**config.mk**
```make
export PLATFORM = ihp-sg13g2
export DESIGN_NAME = mem_port_ctrl
export DESIGN_NICKNAME = d
export VERILOG_FILES = /design/src/rtl/mem_port_ctrl.sv
export SDC_FILE = /design/constraint.sdc
export NUM_CORES = 1
export LEC_CHECK = 0
export BUFFER_PORTS_ARGS = -buffer_cell sg13g2_buf_2
export CAP_MARGIN = 5
export CORE_ASPECT_RATIO = 0.7
export CORE_UTILIZATION = 35
export CTS_CLUSTER_DIAMETER = 50
export CTS_CLUSTER_SIZE = 6
export DETAILED_ROUTE_END_ITERATION = 8
export GPL_TIMING_DRIVEN = 0
export SYNTH_ARGS = -nofsm -noshare
export SYNTH_HDL_FRONTEND = slang
export SYNTH_SLANG_ARGS = --single-unit
```
**constraint.sdc**
```tcl
create_clock -name clk -period 2.59 [get_ports clk]
set_input_delay 0.1295 -clock clk [delete_from_list [all_inputs] [get_ports clk]]
set_output_delay 0.1295 -clock clk [all_outputs]
set_load 0.01 [all_outputs]
```
**src/rtl/mem_port_ctrl.sv**
```systemverilog
// mem_port_ctrl: sequencer and arbiter for the single byte-wide RAM port shared by
// instruction fetch (IF) and the load/store stage (MEM).
//
// Each word/halfword/byte request is turned into consecutive byte cycles on the RAM.
// Read data is assembled little-endian and returned with a one-cycle done pulse.
// MEM has priority over IF. In a cycle where a done pulse is showing, no new request
// is accepted, so a requester that still holds req through its done cycle is not
// serviced twice.
//
// Ports:
//   clk, rst                 clock (rising edge), asynchronous active-low reset
//   if_req/if_addr/if_flush  IF 32-bit read request; flush aborts an IF read in flight
//   if_done/if_data          IF completion pulse and fetched word (registered)
//   mem_req/mem_we/mem_width/mem_addr/mem_wdata   MEM load/store request
//   mem_done/mem_rdata       MEM completion pulse and zero-extended load data (registered)
//   ram_a/ram_wr/ram_dout    RAM address, write strobe, write byte (decoded from state)
//   ram_din                  RAM read byte, valid one cycle after its address
//
// Optional build macro MEMCTRL_STAT_EN adds stat_conflict, a wrapping count of cycles
// in which IF is requesting while the port is busy with, or granted to, MEM.
module mem_port_ctrl #(
    parameter int unsigned RAM_AW = 17
) (
    input  logic              clk,
    input  logic              rst,
    input  logic              if_req,
    input  logic [31:0]       if_addr,
    input  logic              if_flush,
    output logic              if_done,
    output logic [31:0]       if_data,
    input  logic              mem_req,
    input  logic              mem_we,
    input  logic [1:0]        mem_width,
    input  logic [31:0]       mem_addr,
    input  logic [31:0]       mem_wdata,
    output logic              mem_done,
    output logic [31:0]       mem_rdata,
`ifdef MEMCTRL_STAT_EN
    output logic [31:0]       stat_conflict,
`endif
    output logic [RAM_AW-1:0] ram_a,
    output logic              ram_wr,
    output logic [7:0]        ram_dout,
    input  logic [7:0]        ram_din
);

    localparam int unsigned DW    = 32;
    localparam int unsigned BW    = 8;
    localparam int unsigned CNT_W = 3;

    localparam logic OWN_IF  = 1'b0;
    localparam logic OWN_MEM = 1'b1;

    typedef enum logic [1:0] {
        ST_IDLE  = 2'd0,
        ST_READ  = 2'd1,
        ST_WRITE = 2'd2
    } state_e;

    state_e             state_q, state_d;
    logic [CNT_W-1:0]   cnt_q, cnt_d;
    logic [CNT_W-1:0]   n_q, n_d;
    logic [RAM_AW-1:0]  addr_q, addr_d;
    logic [DW-1:0]      wdata_q, wdata_d;
    logic [DW-1:0]      rbuf_q, rbuf_d;
    logic               owner_q, owner_d;
    logic               if_done_q, if_done_d;
    logic               mem_done_q, mem_done_d;
    logic [DW-1:0]      if_data_q, if_data_d;
    logic [DW-1:0]      mem_rdata_q, mem_rdata_d;

    logic               done_blk_c;
    logic [1:0]         lane_c;
    logic [DW-1:0]      asm_c;
    logic               unused_addr_c;

    // Upper request address bits lie outside the RAM and are dropped.
    assign unused_addr_c = ^{if_addr[31:RAM_AW], mem_addr[31:RAM_AW]};

    // Byte count of a MEM access.
    function automatic logic [CNT_W-1:0] width_bytes(input logic [1:0] w);
        case (w)
            2'b00:   return CNT_W'(1);
            2'b01:   return CNT_W'(2);
            default: return CNT_W'(4);
        endcase
    endfunction

    // State and datapath registers.
    always_ff @(posedge clk or negedge rst) begin
        if (!rst) begin
            state_q     <= ST_IDLE;
            cnt_q       <= '0;
            n_q         <= '0;
            addr_q      <= '0;
            wdata_q     <= '0;
            rbuf_q      <= '0;
            owner_q     <= OWN_IF;
            if_done_q   <= 1'b0;
            mem_done_q  <= 1'b0;
            if_data_q   <= '0;
            mem_rdata_q <= '0;
        end else begin
            state_q     <= state_d;
            cnt_q       <= cnt_d;
            n_q         <= n_d;
            addr_q      <= addr_d;
            wdata_q     <= wdata_d;
            rbuf_q      <= rbuf_d;
            owner_q     <= owner_d;
            if_done_q   <= if_done_d;
            mem_done_q  <= mem_done_d;
            if_data_q   <= if_data_d;
            mem_rdata_q <= mem_rdata_d;
        end
    end

    // Byte at cnt-1 arrives now; lanes not yet written in rbuf are still zero.
    always_comb begin
        lane_c = 2'(cnt_q - CNT_W'(1));
        asm_c  = rbuf_q | (DW'(ram_din) << {lane_c, 3'b000});
    end

    // Next-state, request latching and completion.
    always_comb begin
        state_d     = state_q;
        cnt_d       = cnt_q;
        n_d         = n_q;
        addr_d      = addr_q;
        wdata_d     = wdata_q;
        rbuf_d      = rbuf_q;
        owner_d     = owner_q;
        if_done_d   = 1'b0;
        mem_done_d  = 1'b0;
        if_data_d   = if_data_q;
        mem_rdata_d = mem_rdata_q;
        done_blk_c  = if_done_q | mem_done_q;

        case (state_q)
            ST_IDLE: begin
                if (!done_blk_c) begin
                    if (mem_req) begin
                        owner_d = OWN_MEM;
                        addr_d  = mem_addr[RAM_AW-1:0];
                        n_d     = width_bytes(mem_width);
                        wdata_d = mem_wdata;
                        rbuf_d  = '0;
                        cnt_d   = '0;
                        state_d = mem_we ? ST_WRITE : ST_READ;
                    end else if (if_req && !if_flush) begin
                        owner_d = OWN_IF;
                        addr_d  = if_addr[RAM_AW-1:0];
                        n_d     = CNT_W'(4);
                        rbuf_d  = '0;
                        cnt_d   = '0;
                        state_d = ST_READ;
                    end
                end
            end

            ST_READ: begin
                if (owner_q == OWN_IF && if_flush) begin
                    // Branch flush: drop the fetch without a done pulse.
                    state_d = ST_IDLE;
                    cnt_d   = '0;
                end else begin
                    if (cnt_q != '0) begin
                        rbuf_d = asm_c;
                    end
                    if (cnt_q == n_q) begin
                        state_d = ST_IDLE;
                        cnt_d   = '0;
                        if (owner_q == OWN_MEM) begin
                            mem_done_d  = 1'b1;
                            mem_rdata_d = asm_c;
                        end else begin
                            if_done_d = 1'b1;
                            if_data_d = asm_c;
                        end
                    end else begin
                        cnt_d = cnt_q + CNT_W'(1);
                    end
                end
            end

            ST_WRITE: begin
                if (cnt_q == n_q - CNT_W'(1)) begin
                    state_d    = ST_IDLE;
                    cnt_d      = '0;
                    mem_done_d = 1'b1;
                end else begin
                    cnt_d = cnt_q + CNT_W'(1);
                end
            end

            default: begin
                state_d = ST_IDLE;
                cnt_d   = '0;
            end
        endcase
    end

    // RAM strobes decode from state so reset drops ram_wr without a clock edge.
    always_comb begin
        ram_a    = '0;
        ram_wr   = 1'b0;
        ram_dout = '0;
        case (state_q)
            ST_READ: begin
                if (cnt_q < n_q) begin
                    ram_a = addr_q + RAM_AW'(cnt_q);
                end
            end
            ST_WRITE: begin
                ram_a    = addr_q + RAM_AW'(cnt_q);
                ram_wr   = 1'b1;
                ram_dout = BW'(wdata_q >> {cnt_q[1:0], 3'b000});
            end
            default: begin
                ram_a = '0;
            end
        endcase
    end

    assign if_done   = if_done_q;
    assign if_data   = if_data_q;
    assign mem_done  = mem_done_q;
    assign mem_rdata = mem_rdata_q;

`ifdef MEMCTRL_STAT_EN
    logic [31:0] stat_q, stat_d;
    logic        mem_owns_c;

    // IF stalled behind MEM: MEM owns an access in flight or is granted this edge.
    always_comb begin
        mem_owns_c = 1'b0;
        stat_d     = stat_q;
        if (state_q == ST_IDLE) begin
            mem_owns_c = mem_req & ~if_done_q & ~mem_done_q;
        end else begin
            mem_owns_c = (owner_q == OWN_MEM);
        end
        if (if_req && mem_owns_c) begin
            stat_d = stat_q + 32'd1;
        end
    end

    always_ff @(posedge clk or negedge rst) begin
        if (!rst) begin
            stat_q <= '0;
        end else begin
            stat_q <= stat_d;
        end
    end

    assign stat_conflict = stat_q;
`endif

endmodule

```
**ihp-sg13g2_excerpts/config.mk**
```make
# From ihp-sg13g2/config.mk (excerpt)
# The design's config.mk overrides what is set with ?=.
export DONT_USE_CELLS += \
sg13g2_lgcp_1 \
sg13g2_sighold \
sg13g2_slgcp_1 \
sg13g2_dfrbp_2
export MIN_ROUTING_LAYER    ?= Metal2
export MAX_ROUTING_LAYER    ?= Metal5
```
**ihp-sg13g2_excerpts/tech.lef**
```lef
# From ihp-sg13g2/lef/sg13g2_tech.lef (excerpt)
LAYER Metal1
  TYPE ROUTING ;
  DIRECTION HORIZONTAL ;
  PITCH 0.42 ;
  WIDTH 0.16 ;
END Metal1
LAYER Metal2
  TYPE ROUTING ;
  DIRECTION VERTICAL ;
  PITCH 0.48 ;
  WIDTH 0.20 ;
END Metal2
LAYER Metal3
  TYPE ROUTING ;
  DIRECTION HORIZONTAL ;
  PITCH 0.42 ;
  WIDTH 0.20 ;
END Metal3
LAYER Metal4
  TYPE ROUTING ;
  DIRECTION VERTICAL ;
  PITCH 0.48 ;
  WIDTH 0.20 ;
END Metal4
LAYER Metal5
  TYPE ROUTING ;
  DIRECTION HORIZONTAL ;
  PITCH 0.42 ;
  WIDTH 0.20 ;
END Metal5
# From ihp-sg13g2/lef/sg13g2_stdcell.lef (excerpt)
SITE CoreSite
  CLASS CORE ;
  SIZE 0.48 BY 3.78 ;
END CoreSite
```
**ihp-sg13g2_excerpts/setRC.tcl**
```tcl
# From ihp-sg13g2/setRC.tcl (excerpt)
# Resistance in kohm and capacitance in pF, per um of wire. Final timing uses extracted values instead.
set_layer_rc -layer Metal2 -resistance 2.53519E-03 -capacitance 1.69121E-04
set_layer_rc -layer Metal3 -resistance 1.54329E-03 -capacitance 1.82832E-04
set_layer_rc -layer Metal4 -resistance 6.31424E-04 -capacitance 1.66454E-04
set_layer_rc -layer Metal5 -resistance 6.84051E-04 -capacitance 8.57431E-05
set_wire_rc -signal -resistance 2.07259E-03 -capacitance 1.73072E-04
set_wire_rc -clock -resistance 2.48603E-03 -capacitance 1.44812E-04
```
**ihp-sg13g2_excerpts/cells.lib**
```liberty
/* An excerpt, not the whole library; the values are those that the flow read. It holds, for a
   selection of cell families, the type with the most instances after synthesis of run 1. It also
   covers part of the worst setup path after layout of run 1. Delay tables are given for some arcs
   of that path, cut to the rows and columns near its slews and loads. Where several tables fit an
   arc's edges, the slowest sets its delay; tables that set no delay on this path are left out.
   Other cells, attributes and tables are omitted. */
/* ihp-sg13g2/lib/sg13g2_stdcell_typ_1p20V_25C.lib */
library (sg13g2_stdcell_typ_1p20V_25C) {
  delay_model : table_lookup;
  capacitive_load_unit (1,pf);
  leakage_power_unit : "1pW";
  time_unit : "1ns";
  voltage_unit : "1V";
  nom_temperature : 25;
  nom_voltage : 1.2;
  operating_conditions (sg13g2_stdcell_typ_1p20V_25C) {
    process : 1;
    temperature : 25;
    voltage : 1.2;
  }
  lu_table_template (TIMING_DELAY_7x7ds1) {
    variable_1 : input_net_transition;
    variable_2 : total_output_net_capacitance;
  }
  cell (sg13g2_a221oi_1) {
    area : 14.5152;
    pin (Y) {
      direction : "output";
      function : "!((A1*A2)+(B1*B2)+C1)";
      max_capacitance : 0.3;
      timing () {
        related_pin : "B2";
        timing_sense : negative_unate;
        timing_type : combinational;
        when : "(A1 * !A2 * B1 * !C1)";
        cell_rise (TIMING_DELAY_7x7ds1) {
          index_1 ("0.0186, 0.0966, 0.174");
          index_2 ("0.001, 0.0234");
          values ( \
            "0.107336, 0.3069", \
            "0.136267, 0.33759", \
            "0.157489, 0.364341" \
          );
        }
      }
    }
    pin (A1) {
      direction : "input";
      capacitance : 0.00296655;
    }
    pin (A2) {
      direction : "input";
      capacitance : 0.00300247;
    }
    pin (B1) {
      direction : "input";
      capacitance : 0.00292453;
    }
    pin (B2) {
      direction : "input";
      capacitance : 0.00302059;
    }
    pin (C1) {
      direction : "input";
      capacitance : 0.0028559;
    }
  }
  cell (sg13g2_buf_1) {
    area : 7.2576;
    pin (X) {
      direction : "output";
      function : "A";
      max_capacitance : 0.3;
      timing () {
        related_pin : "A";
        timing_sense : positive_unate;
        timing_type : combinational;
        cell_rise (TIMING_DELAY_7x7ds1) {
          index_1 ("0.0186, 0.0966, 0.174");
          index_2 ("0.0234, 0.039");
          values ( \
            "0.115315, 0.158891", \
            "0.149228, 0.192875", \
            "0.170779, 0.214343" \
          );
        }
      }
    }
    pin (A) {
      direction : "input";
      capacitance : 0.00226339;
    }
  }
  cell (sg13g2_buf_2) {
    area : 9.072;
    pin (X) {
      direction : "output";
      function : "A";
      max_capacitance : 0.6;
      timing () {
        related_pin : "A";
        timing_sense : positive_unate;
        timing_type : combinational;
        cell_rise (TIMING_DELAY_7x7ds1) {
          index_1 ("0.0186, 0.0966, 0.174, 0.3294");
          index_2 ("0.001, 0.0468");
          values ( \
            "0.0560683, 0.126202", \
            "0.0935084, 0.164723", \
            "0.117733, 0.190429", \
            "0.152792, 0.229717" \
          );
        }
      }
    }
    pin (A) {
      direction : "input";
      capacitance : 0.00261926;
    }
  }
  cell (sg13g2_dfrbpq_1) {
    area : 48.9888;
    cell_leakage_power : 510.516;
    pin (Q) {
      direction : "output";
      function : "IQ";
      max_capacitance : 0.3;
      timing () {
        related_pin : "CLK";
        timing_sense : non_unate;
        timing_type : rising_edge;
        cell_rise (TIMING_DELAY_7x7ds1) {
          index_1 ("0.0186, 0.0966");
          index_2 ("0.001, 0.0234");
          values ( \
            "0.156312, 0.221556", \
            "0.193883, 0.259702" \
          );
        }
      }
    }
    pin (CLK) {
      direction : "input";
      capacitance : 0.00276968;
    }
    pin (D) {
      direction : "input";
      capacitance : 0.00141962;
    }
    pin (RESET_B) {
      direction : "input";
      capacitance : 0.00508666;
    }
    ff (IQ,IQN) {
      clear : "RESET_B'";
      clocked_on : "CLK";
      next_state : "D";
    }
  }
  cell (sg13g2_inv_1) {
    area : 5.4432;
    cell_leakage_power : 63.0032;
    pin (Y) {
      direction : "output";
      function : "!(A)";
      max_capacitance : 0.3;
      timing () {
        related_pin : "A";
        timing_sense : negative_unate;
        timing_type : combinational;
        cell_fall (TIMING_DELAY_7x7ds1) {
          index_1 ("0.0966, 0.174");
          index_2 ("0.001, 0.0234, 0.039");
          values ( \
            "0.0396842, 0.11785, 0.155482", \
            "0.0504068, 0.151895, 0.196172" \
          );
        }
      }
    }
    pin (A) {
      direction : "input";
      capacitance : 0.00286745;
    }
  }
  cell (sg13g2_mux2_1) {
    area : 18.144;
    cell_leakage_power : 246.339;
    pin (X) {
      direction : "output";
      function : "(!S*A0)+(S*A1)";
      max_capacitance : 0.3;
    }
    pin (A0) {
      direction : "input";
      capacitance : 0.00278055;
    }
    pin (A1) {
      direction : "input";
      capacitance : 0.00288461;
    }
    pin (S) {
      direction : "input";
      capacitance : 0.00505031;
    }
  }
  cell (sg13g2_o21ai_1) {
    area : 9.072;
    cell_leakage_power : 126.64;
    pin (Y) {
      direction : "output";
      function : "!((A1+A2)*B1)";
      max_capacitance : 0.3;
      timing () {
        related_pin : "A2";
        timing_sense : negative_unate;
        timing_type : combinational;
        cell_fall (TIMING_DELAY_7x7ds1) {
          index_1 ("0.0186, 0.0966");
          index_2 ("0.001, 0.0234, 0.039");
          values ( \
            "0.0393224, 0.133673, 0.19786", \
            "0.0625656, 0.168741, 0.233757" \
          );
        }
      }
    }
    pin (A1) {
      direction : "input";
      capacitance : 0.00337155;
    }
    pin (A2) {
      direction : "input";
      capacitance : 0.0033406;
    }
    pin (B1) {
      direction : "input";
      capacitance : 0.00320963;
    }
  }
  cell (sg13g2_or3_1) {
    area : 12.7008;
    pin (X) {
      direction : "output";
      function : "(A+B+C)";
      max_capacitance : 0.3;
      timing () {
        related_pin : "C";
        timing_sense : positive_unate;
        timing_type : combinational;
        cell_fall (TIMING_DELAY_7x7ds1) {
          index_1 ("0.0966, 0.174");
          index_2 ("0.001, 0.0234");
          values ( \
            "0.141305, 0.216676", \
            "0.164365, 0.241043" \
          );
        }
      }
    }
    pin (A) {
      direction : "input";
      capacitance : 0.00259423;
    }
    pin (B) {
      direction : "input";
      capacitance : 0.00252763;
    }
    pin (C) {
      direction : "input";
      capacitance : 0.00240308;
    }
  }
}
```
== Yosys cells after proc, flatten, opt, wreduce, memory -nomap -nowiden ==
Cells that the tools add are included.
Storage, ports and cells
  register bits: 156
  bits of input ports: 112
  logic and storage cells: 90
Operators by class
  add/subtract/negate cells: 4
  order comparisons: 1
  equality and inequality tests: 11
  shift-type cells: 2
  muxes and demuxes: 41
  bitwise operators: 5
  reduce and logical (&&, ||, !) cells: 15
Operators by type and width (number)
  $mux W32: 5
  $pmux W32 S2: 1
  $mux W17: 3
  $pmux W17 S2: 1
  $or A32 B32 Y32: 1
  $shl A8 B5 Y32: 1
  $shr A32 B5 Y8: 1
  $mux W3: 8
  $add A17 B3 Y17: 1
  $mux W2: 7
  $reduce_and A4 Y1: 3
  $mux W1: 11
  $pmux W3 S3: 1
  $mux W8: 1
  $ne A2 B2 Y1 const B: 4
  $eq A3 B3 Y1: 2
  $ne A3 B3 Y1 const B: 2
  $pmux W2 S3: 1
  $pmux W3 S2: 1
  $reduce_and A3 Y1: 2
  $reduce_and A5 Y1: 1
  $eq A2 B1 Y1 const B: 2
  $logic_not A2 Y1: 2
  $reduce_bool A2 Y1: 2
  12 further kinds: 15

== Depth between registers and ports, before layout ==
Gate-level depths: netlist of run 1.
  depth after elaboration: 6
  gate-level depth with buffers: 9
  depth with buffers taken out: 5

== Worst setup path before layout of run 1 ==
Ideal clock, no wire load.
  path kind: reg2reg
  start point: register cnt_q[2]
  end point: register if_data_q[10], in the netlist if_data[10]
  arrival time: 1088 ps
  required time: 2472 ps
  slack: 1384 ps
  stages on the path, launching flop included: 9
  buffers on the path: 3
  period minus slack after synthesis: 1206 ps
  cell sequence: dfrbpq_1 > buf_16 > xor2_1 > nor4_2 > nand2b_2 > or3_1 > buf_8 > buf_16 > mux2_1
On the way
  longest elaborated chain between the ends: 2
RTL lines
  start, declared: RTL line 61  | logic [CNT_W-1:0] cnt_q, cnt_d;
  start signal, assigned: RTL line 105  | cnt_q <= cnt_d;
  $eq A3 B3 Y1: RTL line 170  | if (cnt_q == n_q) begin
  $reduce_and A4 Y1 (no source line)
  end signal, assigned: RTL line 113  | if_data_q <= if_data_d;
  end, declared: RTL line 69  | logic [DW-1:0] if_data_q, if_data_d;
No other way between the ends.
A chain may end at the register's enable or synchronous reset.

== Worst setup path after layout of run 1 ==
  start point: register cnt_q[1]
  end point: output ram_a[14]
On the way
  longest elaborated chain between the ends: 3
  elaborated cells between the ends (all ways): 4
  those cells by class: 1 x add/sub; 1 x order compare; 2 x mux
RTL lines
  $add A17 B3 Y17 / $lt A3 B3 Y1 (equally long branches): RTL line 211, 215, 210
  $mux W17: RTL line 210  | if (cnt_q < n_q) begin
  $pmux W17 S2 *: RTL line 208  | case (state_q)
  end, declared: RTL line 41  | output logic [RAM_AW-1:0] ram_a,
Mark *: on every way between the ends. The rest lies on a longest branch, timed or not.

== The excerpt's cells in the synthesized netlist of run 1 ==
Cells by type
  dfrbpq_1: number 156, area 7642.3 um^2
  mux2_1: number 98, area 1778.1 um^2
  inv_1: number 45, area 244.9 um^2
  o21ai_1: number 36, area 326.6 um^2
  buf_2: number 15, area 136.1 um^2
  buf_1: number 15, area 108.9 um^2
  or3_1: number 11, area 139.7 um^2
  a221oi_1: number 4, area 58.1 um^2
  other types (26): number 251, area 3112.3 um^2
  all cells: number 631, area 13546.9 um^2

== Slew, load and delay along the final worst setup path of run 1 ==
With extracted wires. A load is pins plus wire; the timer also models wire resistance, so a delay can differ from the table's value at that load.
Start of the path
  path kind: reg2out
  clock arrival at the launching flip-flop: 0.3624 ns
Arc by arc
  dfrbpq_1: arc CLK -> Q, edge in and out rise -> rise, wire delay to the input 0.0000 ns, input transition 0.0271 ns, output load 0.0092 pF, cell delay 0.1843 ns
  buf_8: arc A -> X, edge in and out rise -> rise, wire delay to the input 0.0000 ns, input transition 0.0470 ns, output load 0.0093 pF, cell delay 0.0729 ns
  buf_1: arc A -> X, edge in and out rise -> rise, wire delay to the input 0.0000 ns, input transition 0.0196 ns, output load 0.0379 pF, cell delay 0.1561 ns
  inv_1: arc A -> Y, edge in and out rise -> fall, wire delay to the input 0.0002 ns, input transition 0.1598 ns, output load 0.0196 pF, cell delay 0.1289 ns
  a221oi_1: arc B2 -> Y, edge in and out fall -> rise, wire delay to the input 0.0002 ns, input transition 0.1013 ns, output load 0.0048 pF, cell delay 0.1718 ns
  buf_2: arc A -> X, edge in and out rise -> rise, wire delay to the input 0.0000 ns, input transition 0.1304 ns, output load 0.0290 pF, cell delay 0.1478 ns
  o21ai_1: arc A2 -> Y, edge in and out rise -> fall, wire delay to the input 0.0002 ns, input transition 0.0707 ns, output load 0.0066 pF, cell delay 0.0802 ns
  buf_4: arc A -> X, edge in and out fall -> fall, wire delay to the input 0.0001 ns, input transition 0.0813 ns, output load 0.0258 pF, cell delay 0.1098 ns
  buf_4: arc A -> X, edge in and out fall -> fall, wire delay to the input 0.0002 ns, input transition 0.0350 ns, output load 0.0114 pF, cell delay 0.0775 ns
  buf_1: arc A -> X, edge in and out fall -> fall, wire delay to the input 0.0001 ns, input transition 0.0241 ns, output load 0.0404 pF, cell delay 0.1479 ns
  or3_1: arc C -> X, edge in and out fall -> fall, wire delay to the input 0.0003 ns, input transition 0.1296 ns, output load 0.0038 pF, cell delay 0.1607 ns
  a21oi_1: arc A2 -> Y, edge in and out fall -> rise, wire delay to the input 0.0000 ns, input transition 0.0375 ns, output load 0.0064 pF, cell delay 0.0935 ns
  buf_2: arc A -> X, edge in and out rise -> rise, wire delay to the input 0.0001 ns, input transition 0.0936 ns, output load 0.0121 pF, cell delay 0.1092 ns
At the end point
  arrival time: 2.0048 ns
  required time: 2.4605 ns
  slack: 0.4557 ns

==> run metrics, run 1 <==
Yosys warnings 1; fin nets 1070; Pint between 7 and 8 mW; tapcell count 0; worst-path fanout max 8; register area share after synthesis 56.4%; gpl congestion 0.508; worst-case clock buffer depth 3; Rows 43; Pleak approximately 1400 nW; post-synth cell types 34; Seq cells post-synth 156; mux contribution to synthesized area 15.8%; CP bufs+invs 8; largest family of logic cells by synthesized area multiplexers; pwr dens 566 mW/mm^2; status complete, but fails checks; Tcrit/Tclk final between 80% and 90%; TNS Setup 0 ns; Layout Utilization between 40% and 50%; Critical Path RT between 2 and 2.5 ns; clock root buffer buf_8; initial antenna violation count 0; Clock power frac between 20% and 30%; Slowest-stage cell, CP dfrbpq_1; Initial Util 35.5%; Max-Cap Viols 0; Simple-Gate Fraction of Synth Area just over 8%; final WL 31.2 mm; Clock transition at path regs around 0.03 ns; WL Metal3 14.7 mm; DR WL/cell between 30 and 40 um; DR pass1 iterations 4; Startpoint Class register; CP Class reg -> out; GRT Util Overall around 7.6%; post-route ant nets 0; layout overhead on the synthesized area 31.9%; first-pass GRT wire length between 40 and 50 mm; min cycle time layout 2.13 ns; clock skew roughly 0.0050 ns; Placed Instances 853; delay-heaviest family, CP buffers and inverters; RSZ-0062 raised after global routing false; critical path endpoint category primary output; Final setup viols 0; max-fanout violation count 1; XOR/XNOR Fraction of Synth Area 1.50%; Cell Area, Synth 0.0135 mm^2; first-iteration detailed-routing DRC count 236; Overflow after GRT 0; Max-slew headroom 80.3%; Net Sw Frac a little under a quarter; CP max stage delay 0.18 ns; die area 0.0539 mm^2; share of layout cells above drive strength 1 26.9%; CTS Buf Count 49; Cell Chain, Critical Path buf_8 > buf_1 > inv_1 > a221oi_1 > buf_2 > o21ai_1 > buf_4 > buf_4 > buf_1 > or3_1 > a21oi_1 > buf_2; Sequential Power Share between 40% and 50%; Synth Flop Type dfrbpq_1; Detailed Place HPWL 23.5 mm; TritonCTS clock tree done; failing checks max-fanout violations; clock sink count 156; Clock Latency Late Sink 0.36 ns; Min-Delay Path Class in -> reg; crit path DAT 2.00 ns; Vias approximately 5600; Fmax achieved 0.469 GHz; compound-cell area share of the yosys netlist 10.4%; IO Pins about 200; top routing layer in use Metal4; hold violation total from the final report 0; maximum vdd drop 4.80 mV; fin cells between 900 and 1000; Max Slew Vio Count 0; chip width 270 um; DRC viols 0; Slew @ Worst Pin just under 0.5 ns; Synth Instances 631; wl on Metal2 16.1 mm; Avg Inst Size Synth about 21 um^2; NetSw 2.38 mW; core area about 0.038 mm^2; diode count 0; DIE HEIGHT 200 um; Buffers on Ports roughly 160; pin count of the biggest net entering global routing 17; Logic pwr share a little over a quarter; routed wl Metal4 435 um; Syn Nets 743; DR vias/cell 5.83; H-tree Lvls 5; vias in the first global route between 6000 and 7000
[Yosys cell counts (2+ instances only)]
| library cell | number | area (um^2) |
|---|---|---|
| nand3_1 | 4 | 36.3 |
| and3_1 | 2 | 25.4 |
| a22oi_1 | 33 | 358 |
| o21ai_1 | 36 | 327 |
| nand2b_1 | 5 | 45.4 |
| a21oi_1 | 27 | 245 |
| or3_1 | 11 | 140 |
| or2_1 | 3 | 27.2 |
| mux2_2 | 3 | 59.9 |
| inv_1 | 45 | 245 |
| nor2b_1 | 20 | 181 |
| and4_1 | 2 | 29.0 |
| a21o_1 | 33 | 419 |
| xnor2_1 | 8 | 116 |
| mux2_1 | 98 | 1780 |
| buf_2 | 15 | 136 |
| buf_16 | 4 | 181 |
| buf_8 | 9 | 212 |
| buf_1 | 15 | 109 |
| dfrbpq_1 | 156 | 7640 |
| nor4_1 | 2 | 21.8 |
| nand2_1 | 24 | 174 |
| nand4_1 | 3 | 32.7 |
| and2_1 | 15 | 136 |
| mux4_1 | 8 | 305 |
| a221oi_1 | 4 | 58.1 |
| xor2_1 | 6 | 87.1 |
| buf_4 | 12 | 174 |
| nor3_1 | 4 | 36.3 |
| nor2_1 | 20 | 145 |
[layer usage]
metal | vias up | global-route usage (%)
Metal5 | - | 0
Metal4 | 0 | 0
Metal3 | 51 | 13.2
Metal2 | 2561 | 17.6
Metal1 | 2980 | -
[power groups by stage]
stage / registers [mW] / clock network [mW] / logic (mW)
after global routing: 4.89 / 2.80 / 2.90
after global placement: 4.85 / 0 / 2.51
final: 4.81 / 2.65 / 2.64
after CTS: 4.82 / 2.69 / 2.69
after floorplan: 4.82 / 0 / 1.61
after detailed placement: 4.84 / 0 / 2.63
[registers in the layout (all words and copies together), names as in the netlist]
signal and count:
addr_q 17, cnt_q 3, if_data 32, if_done 1
mem_done 1, mem_rdata 32, n_q 3, owner_q 1
rbuf_q 32, state_q 2, wdata_q 32
[timing repair]
item                                   4_1_cts  5_1_grt
endpoints found under the hold margin       76        0
setup buffers                                0        0
hold buffers                                54        0
setup endpoints to repair                    0        0
gates resized for setup                      0        0
[layout by cell type (no fill, tap or decap), types with 5 or more instances in the layout]
cell,netlist,layout
and2_1,15,15
mux2_1,98,98
or3_1,11,11
nand2_1,24,24
nor2b_1,20,20
a21o_1,33,33
xor2_1,6,6
buf_4,12,12
a22oi_1,33,33
buf_8,9,42
nor2_1,20,20
nand2b_1,5,5
buf_2,15,179
buf_16,4,20
dfrbpq_1,156,156
dlygate4sd3_1,0,54
o21ai_1,36,36
buf_1,15,73
inv_1,45,49
xnor2_1,8,8
a21oi_1,27,27
mux4_1,8,8
[cells by family after synthesis]
group                     after synthesis
muxes                                 109
DFF                                   156
AOI/OAI and AO/OA                     133
buffers and inverters                 100
and+or+nand+nor                       119
xor gates and xnor gates               14
[metrics by stage]
step	worst slack, ns	total power [mW]	instance area, um^2	hold WS [ns]
final	0.456	10.1	17900	0.0174
after CTS	0.436	10.2	17900	0.00117
after detailed placement	0.829	7.47	15500	0.287
after global routing	0.294	10.6	17900	0.00497
after global placement	0.241	7.35	15000	0.283
after floorplan	1.38	6.42	13500	0.211
[layout make-up]
class                      instances  area [um^2]
fill                            2181        20300
sequential                       156         7640
multi-input combinational        375         4850
timing repair buffer             276         2790
clock buffer                      49         1500
buffer                            55          813
inverter                          45          245
clock inverter                     4         21.8
[worst min-delay path, cell delays in order]
cell	delay [ns]
buf_2	0.06
nor2b_1	0.06
a21oi_1	0.05
o21ai_1	0.05
[path summary, 6_finish.rpt]
check                                 start     endpoint  slack (ns)  cells after the start
worst max register to register     cnt_q[0]  if_data[31]        0.88                     10
worst min register to register   addr_q[16]   addr_q[16]        0.30                      2
min in group asynchronous               rst  if_data[20]        0.30                      3
worst min-delay path            if_addr[10]   addr_q[10]        0.02                      4
max in group asynchronous               rst   addr_q[13]        1.45                      6
worst max-delay path               cnt_q[1]    ram_a[14]        0.46                     12
Note: power is estimated with default switching activity, not from simulation.
==> inputs of run 2 (changes only) <==
Clock period 2.59 ns to 1.9 ns, I/O delays scaled along.
==> run metrics, run 2 (synthesized netlist as in run 1, its figures left out) <==
status complete, but fails checks; failing checks max-fanout violations; clock sink count 156; Initial Util 35.5%; Critical Path RT 1.80 ns; DR pass1 iterations 4; pwr dens about 760 mW/mm^2; clock root buffer buf_8; Max-slew headroom 86.4%; DIE HEIGHT between 150 and 200 um; post-route ant nets 0; Max-Cap Viols 0; DR WL/cell roughly 32 um; Startpoint Class register; Placement Setup Slack 0.169 ns; Pleak 1400 nW; Total Power 13.9 mW; Overflow after GRT 0; Clock Latency Late Sink ~0.36 ns; max-fanout violation count 1; worst-path fanout max 8; IO Pins 204; first-iteration detailed-routing DRC count 250; Fin Hold WS 0.0251 ns; diode count 0; layout overhead on the synthesized area 34.6%; Layout Utilization 47.8%; clock skew 0.00588 ns; fin cells 981; Reg2Reg Depth 10; Max Slew Vio Count 0; Tcrit/Tclk final 94.2%; critical path endpoint category primary output; most common cell after layout, fill and taps aside buf_2; commonest non-fill, non-tap cells in the layout buf_2, dfrbpq_1, mux2_1; DRC viols 0; Final setup viols 0; Vias 5705; Rows 43; Buffers on Ports 164; CP Class reg -> out; initial antenna violation count 0; core area roughly 0.038 mm^2; hold path depth 4; gpl congestion 0.508; first-pass GRT wire length between 40 and 50 mm; worst-case clock buffer depth 3; hold violation total from the final report 0; Placed Instances 853; Slew @ Worst Pin 0.341 ns; H-tree Lvls 5; Clock transition at path regs 0.03 ns; pin count of the biggest net entering global routing 17; Fmax achieved 0.559 GHz; TritonCTS clock tree done; die area around 0.054 mm^2; vias in the first global route 6216; crit path DAT 1.69 ns; final WL 31.6 mm; tapcell count 0; chip width 270 um; worst setup margin 0.110 ns; CTS Buf Count 49; fin nets 1091; Detailed Place HPWL 23.5 mm; register area 0.00764 mm^2; Min-Delay Path Class in -> reg; # fillers 2159; maximum vdd drop between 6 and 7 mV; Multi-input gate area 0.00486 mm^2; share of layout cells above drive strength 1 27.3%; min cycle time layout 1.79 ns; DR vias/cell 5.82; GRT Util Overall 7.67%
## run 2: cell types whose count changed in the layout (fill, tap and decap cells not counted), moves of 2 or more
cell           change
dlygate4sd3_1     +18
a21oi_2            +2
a21oi_1            -2
buf_4              +2
buf_1              -2
buf_2              +2
## run 2: final cells by class
type / instances / share of cell area, %
repair buffers: 297 / 17.2
clock buffers: 49 / 8.25
plain buffers: 55 / 4.46
inverters: 45 / 1.35
multi-input cells: 375 / 26.7
clock inverters: 4 / 0.119
flip-flops and latches: 156 / 41.9
## run 2: layer usage
layer   global-route usage, %  wire length, um  vias up
Metal1                      -                -     3027
Metal3                   13.2            14800       50
Metal2                   17.9            16400     2628
Metal5                      0                0        -
Metal4                 0.0569              381        0
## run 2: worst max-delay path, cell delays in order, from the launching register on
cell,delay [ns]
dfrbpq_2,0.18
buf_8,0.07
buf_8,0.07
nand3_1,0.09
a221oi_1,0.16
buf_2,0.11
o21ai_1,0.07
buf_4,0.10
buf_4,0.07
buf_4,0.09
or3_1,0.14
a21oi_2,0.08
buf_2,0.09
## run 2: per-stage QoR
stage	TNS, ns	instance area [um^2]
6_report	0	18200
5_1_grt	-0.00277	18200
4_1_cts	0	18200
3_5_place_dp	0	15500
3_3_place_gp	-55.84	15000
2_1_floorplan	0	13500
## run 2: worst paths after layout
check	start	endpoint	slack, ns
max reg2reg	cnt_q[1]	if_data[31]	0.28
min in group asynchronous	rst	if_data[20]	0.26
min	if_addr[13]	addr_q[13]	0.03
max in group asynchronous	rst	addr_q[14]	0.81
max	cnt_q[0]	ram_a[14]	0.11
min reg2reg	addr_q[16]	addr_q[16]	0.30
## run 2: power by group
| part | internal [mW] | total [mW] | switching (mW) |
|---|---|---|---|
| registers | 6.12 | 6.56 | 0.441 |
| logic | 1.96 | 3.69 | 1.72 |
| clock network | 2.50 | 3.62 | 1.12 |
## run 2: timing repair
| item | in CTS | in global routing |
|---|---|---|
| setup buffers | 1 | 2 |
| hold endpoints to repair | 82 | 0 |
| setup endpoints to repair | 21 | 23 |
| hold buffers | 72 | 0 |
| pin swaps | 1 | 3 |
| gates resized for setup | 7 | 7 |
==> inputs of run 3 (changes only) <==
Settings changed: CTS_BUF_LIST set to sg13g2_buf_2, MAX_ROUTING_LAYER set to Metal4.
==> run metrics, run 3 (synthesized netlist as in run 1, its figures left out) <==
die area 0.0539 mm^2; worst-path fanout max 8; Rows 43; DIE HEIGHT 200 um; Tcrit/Tclk final 95.2%; Detailed Place HPWL 23.5 mm; grt Metal2 use between 10% and 20%; hold violation total from the final report 0; Placed Instances 853; worst setup margin 0.0907 ns; clock skew 0.0263 ns; busiest grt layer Metal2; maximum vdd drop roughly 7.5 mV; Initial Util between 30% and 40%; first-iteration detailed-routing DRC count 265; chip width 270 um; TritonCTS clock tree done; CP Class reg -> out; Clock Latency Late Sink 0.43 ns; Design Area, Final 0.0174 mm^2; clock sink count 156; crit path DAT between 1.5 and 2 ns; Slowest-stage cell, CP dfrbpq_2; placed cell area 0.0155 mm^2; RSZ-0062 raised after global routing true; DR vias/cell 5.82; Min-Delay Path Class in -> reg; Buffers on Ports roughly 160; H-tree Lvls 5; Total Power 11.6 mW; tapcell count 0; DRC viols 0; first-pass GRT wire length 47.0 mm; Vias between 5000 and 6000; Cell Chain, Critical Path buf_16 > nand3_1 > a221oi_1 > buf_2 > o21ai_1 > buf_4 > buf_16 > or3_1 > a21oi_2 > buf_2; Fin Hold WS 0.103 ns; Pleak 1420 nW; pwr dens 667 mW/mm^2; Startpoint Class register; status complete, but fails checks; TNS Setup 0 ns; worst-case clock buffer depth 3; Overflow after GRT 0; GR Layer Usage Metal3 between 10% and 20%; initial antenna violation count 0; CP bufs+invs 5; clock root buffer buf_2; critical path endpoint category primary output; Max-Cap Viols 0; GRT Util Overall between 10% and 20%; fin cells 992; Layout Utilization between 40% and 50%; IO Pins 204; DR pass1 iterations 4; core area 0.0382 mm^2; Clock transition at path regs 0.06 ns; vias in the first global route 6323; Critical Path RT roughly 1.8 ns; Slew @ Worst Pin 0.341 ns; Final setup viols 0; delay-heaviest family, CP buffers and inverters; layout overhead on the synthesized area 28.4%; min cycle time layout about 1.8 ns; max-fanout violation count 1; post-route ant nets 0; CP max stage delay 0.23 ns; failing checks max-fanout violations; share of layout cells above drive strength 1 27.5%; DR WL/cell between 30 and 40 um; Max Slew Vio Count 0; final WL 32.0 mm; diode count 0; GRT Metal4 Usage 0.203%; commonest non-fill, non-tap cells in the layout buf_2, dfrbpq_1, mux2_1; Placement Setup Slack approximately 0.17 ns; Max-slew headroom 86.4%; gpl congestion about 0.63; fin nets 1102; CTS Buf Count between 40 and 50; Fmax achieved 0.553 GHz; pin count of the biggest net entering global routing 17; most common cell after layout, fill and taps aside buf_2
[run 3: changes by cell type in the layout (fill, tap and decap cells not counted), moves of 4 or more]
| cell | before | now |
|---|---|---|
| dlygate4sd3_1 | 72 | 78 |
| buf_16 | 20 | 6 |
| buf_1 | 71 | 75 |
| buf_2 | 181 | 230 |
| buf_8 | 43 | 10 |
[run 3: timing repair]
| item | 4_1_cts | 5_1_grt |
|---|---|---|
| setup buffers | 2 | 8 |
| pin swaps | 3 | 5 |
| endpoints found under the hold margin | 90 | 0 |
| hold buffers | 78 | 0 |
| gates resized for setup | 13 | 13 |
| endpoints found under the setup margin | 25 | 16 |
[run 3: cell type report]
cell class | instances | area [um^2]
buffer | 53 | 780
clock buffer | 49 | 445
clock inverter | 4 | 21.8
fill | 2230 | 20800
inverter | 45 | 250
multi-input combinational | 375 | 4880
sequential | 156 | 7650
timing repair buffer | 310 | 3380
[run 3: tightest hold or removal path: cells and delay by family]
| kind | cells | cell delay (ns) |
|---|---|---|
| AOI/OAI and AO/OA | 2 | 0.24 |
| and+or+nand+nor | 1 | 0.08 |
| buffers and inverters | 1 | 0.07 |
[run 3: worst paths after layout]
| check | startpoint | to | slack [ns] | cells past startpoint |
|---|---|---|---|---|
| worst max-delay path | cnt_q[0] | ram_a[14] | 0.09 | 10 |
| worst min-delay path | if_flush | state_q[0] | 0.10 | 4 |
| worst max register to register | cnt_q[0] | if_data[31] | 0.25 | 11 |
| worst min register to register | addr_q[16] | addr_q[16] | 0.31 | 2 |
| max in group asynchronous | rst | addr_q[13] | 0.84 | 6 |
| min in group asynchronous | rst | if_data[20] | 0.21 | 3 |
[run 3: per-layer routing]
| metal | routed length [um] | part of all wire (%) | vias to the layer above |
|---|---|---|---|
| Metal5 | 0 | 0 | - |
| Metal1 | - | - | 3030 |
| Metal3 | 14800 | 46 | 80 |
| Metal4 | 624 | 1.9 | 0 |
| Metal2 | 16600 | 52 | 2662 |
[run 3: power breakdown]
group	switching (mW)	total, mW	internal [mW]
sequential	0.448	6.52	6.07
combinational	1.73	3.75	2.02
clock	0.814	1.33	0.515
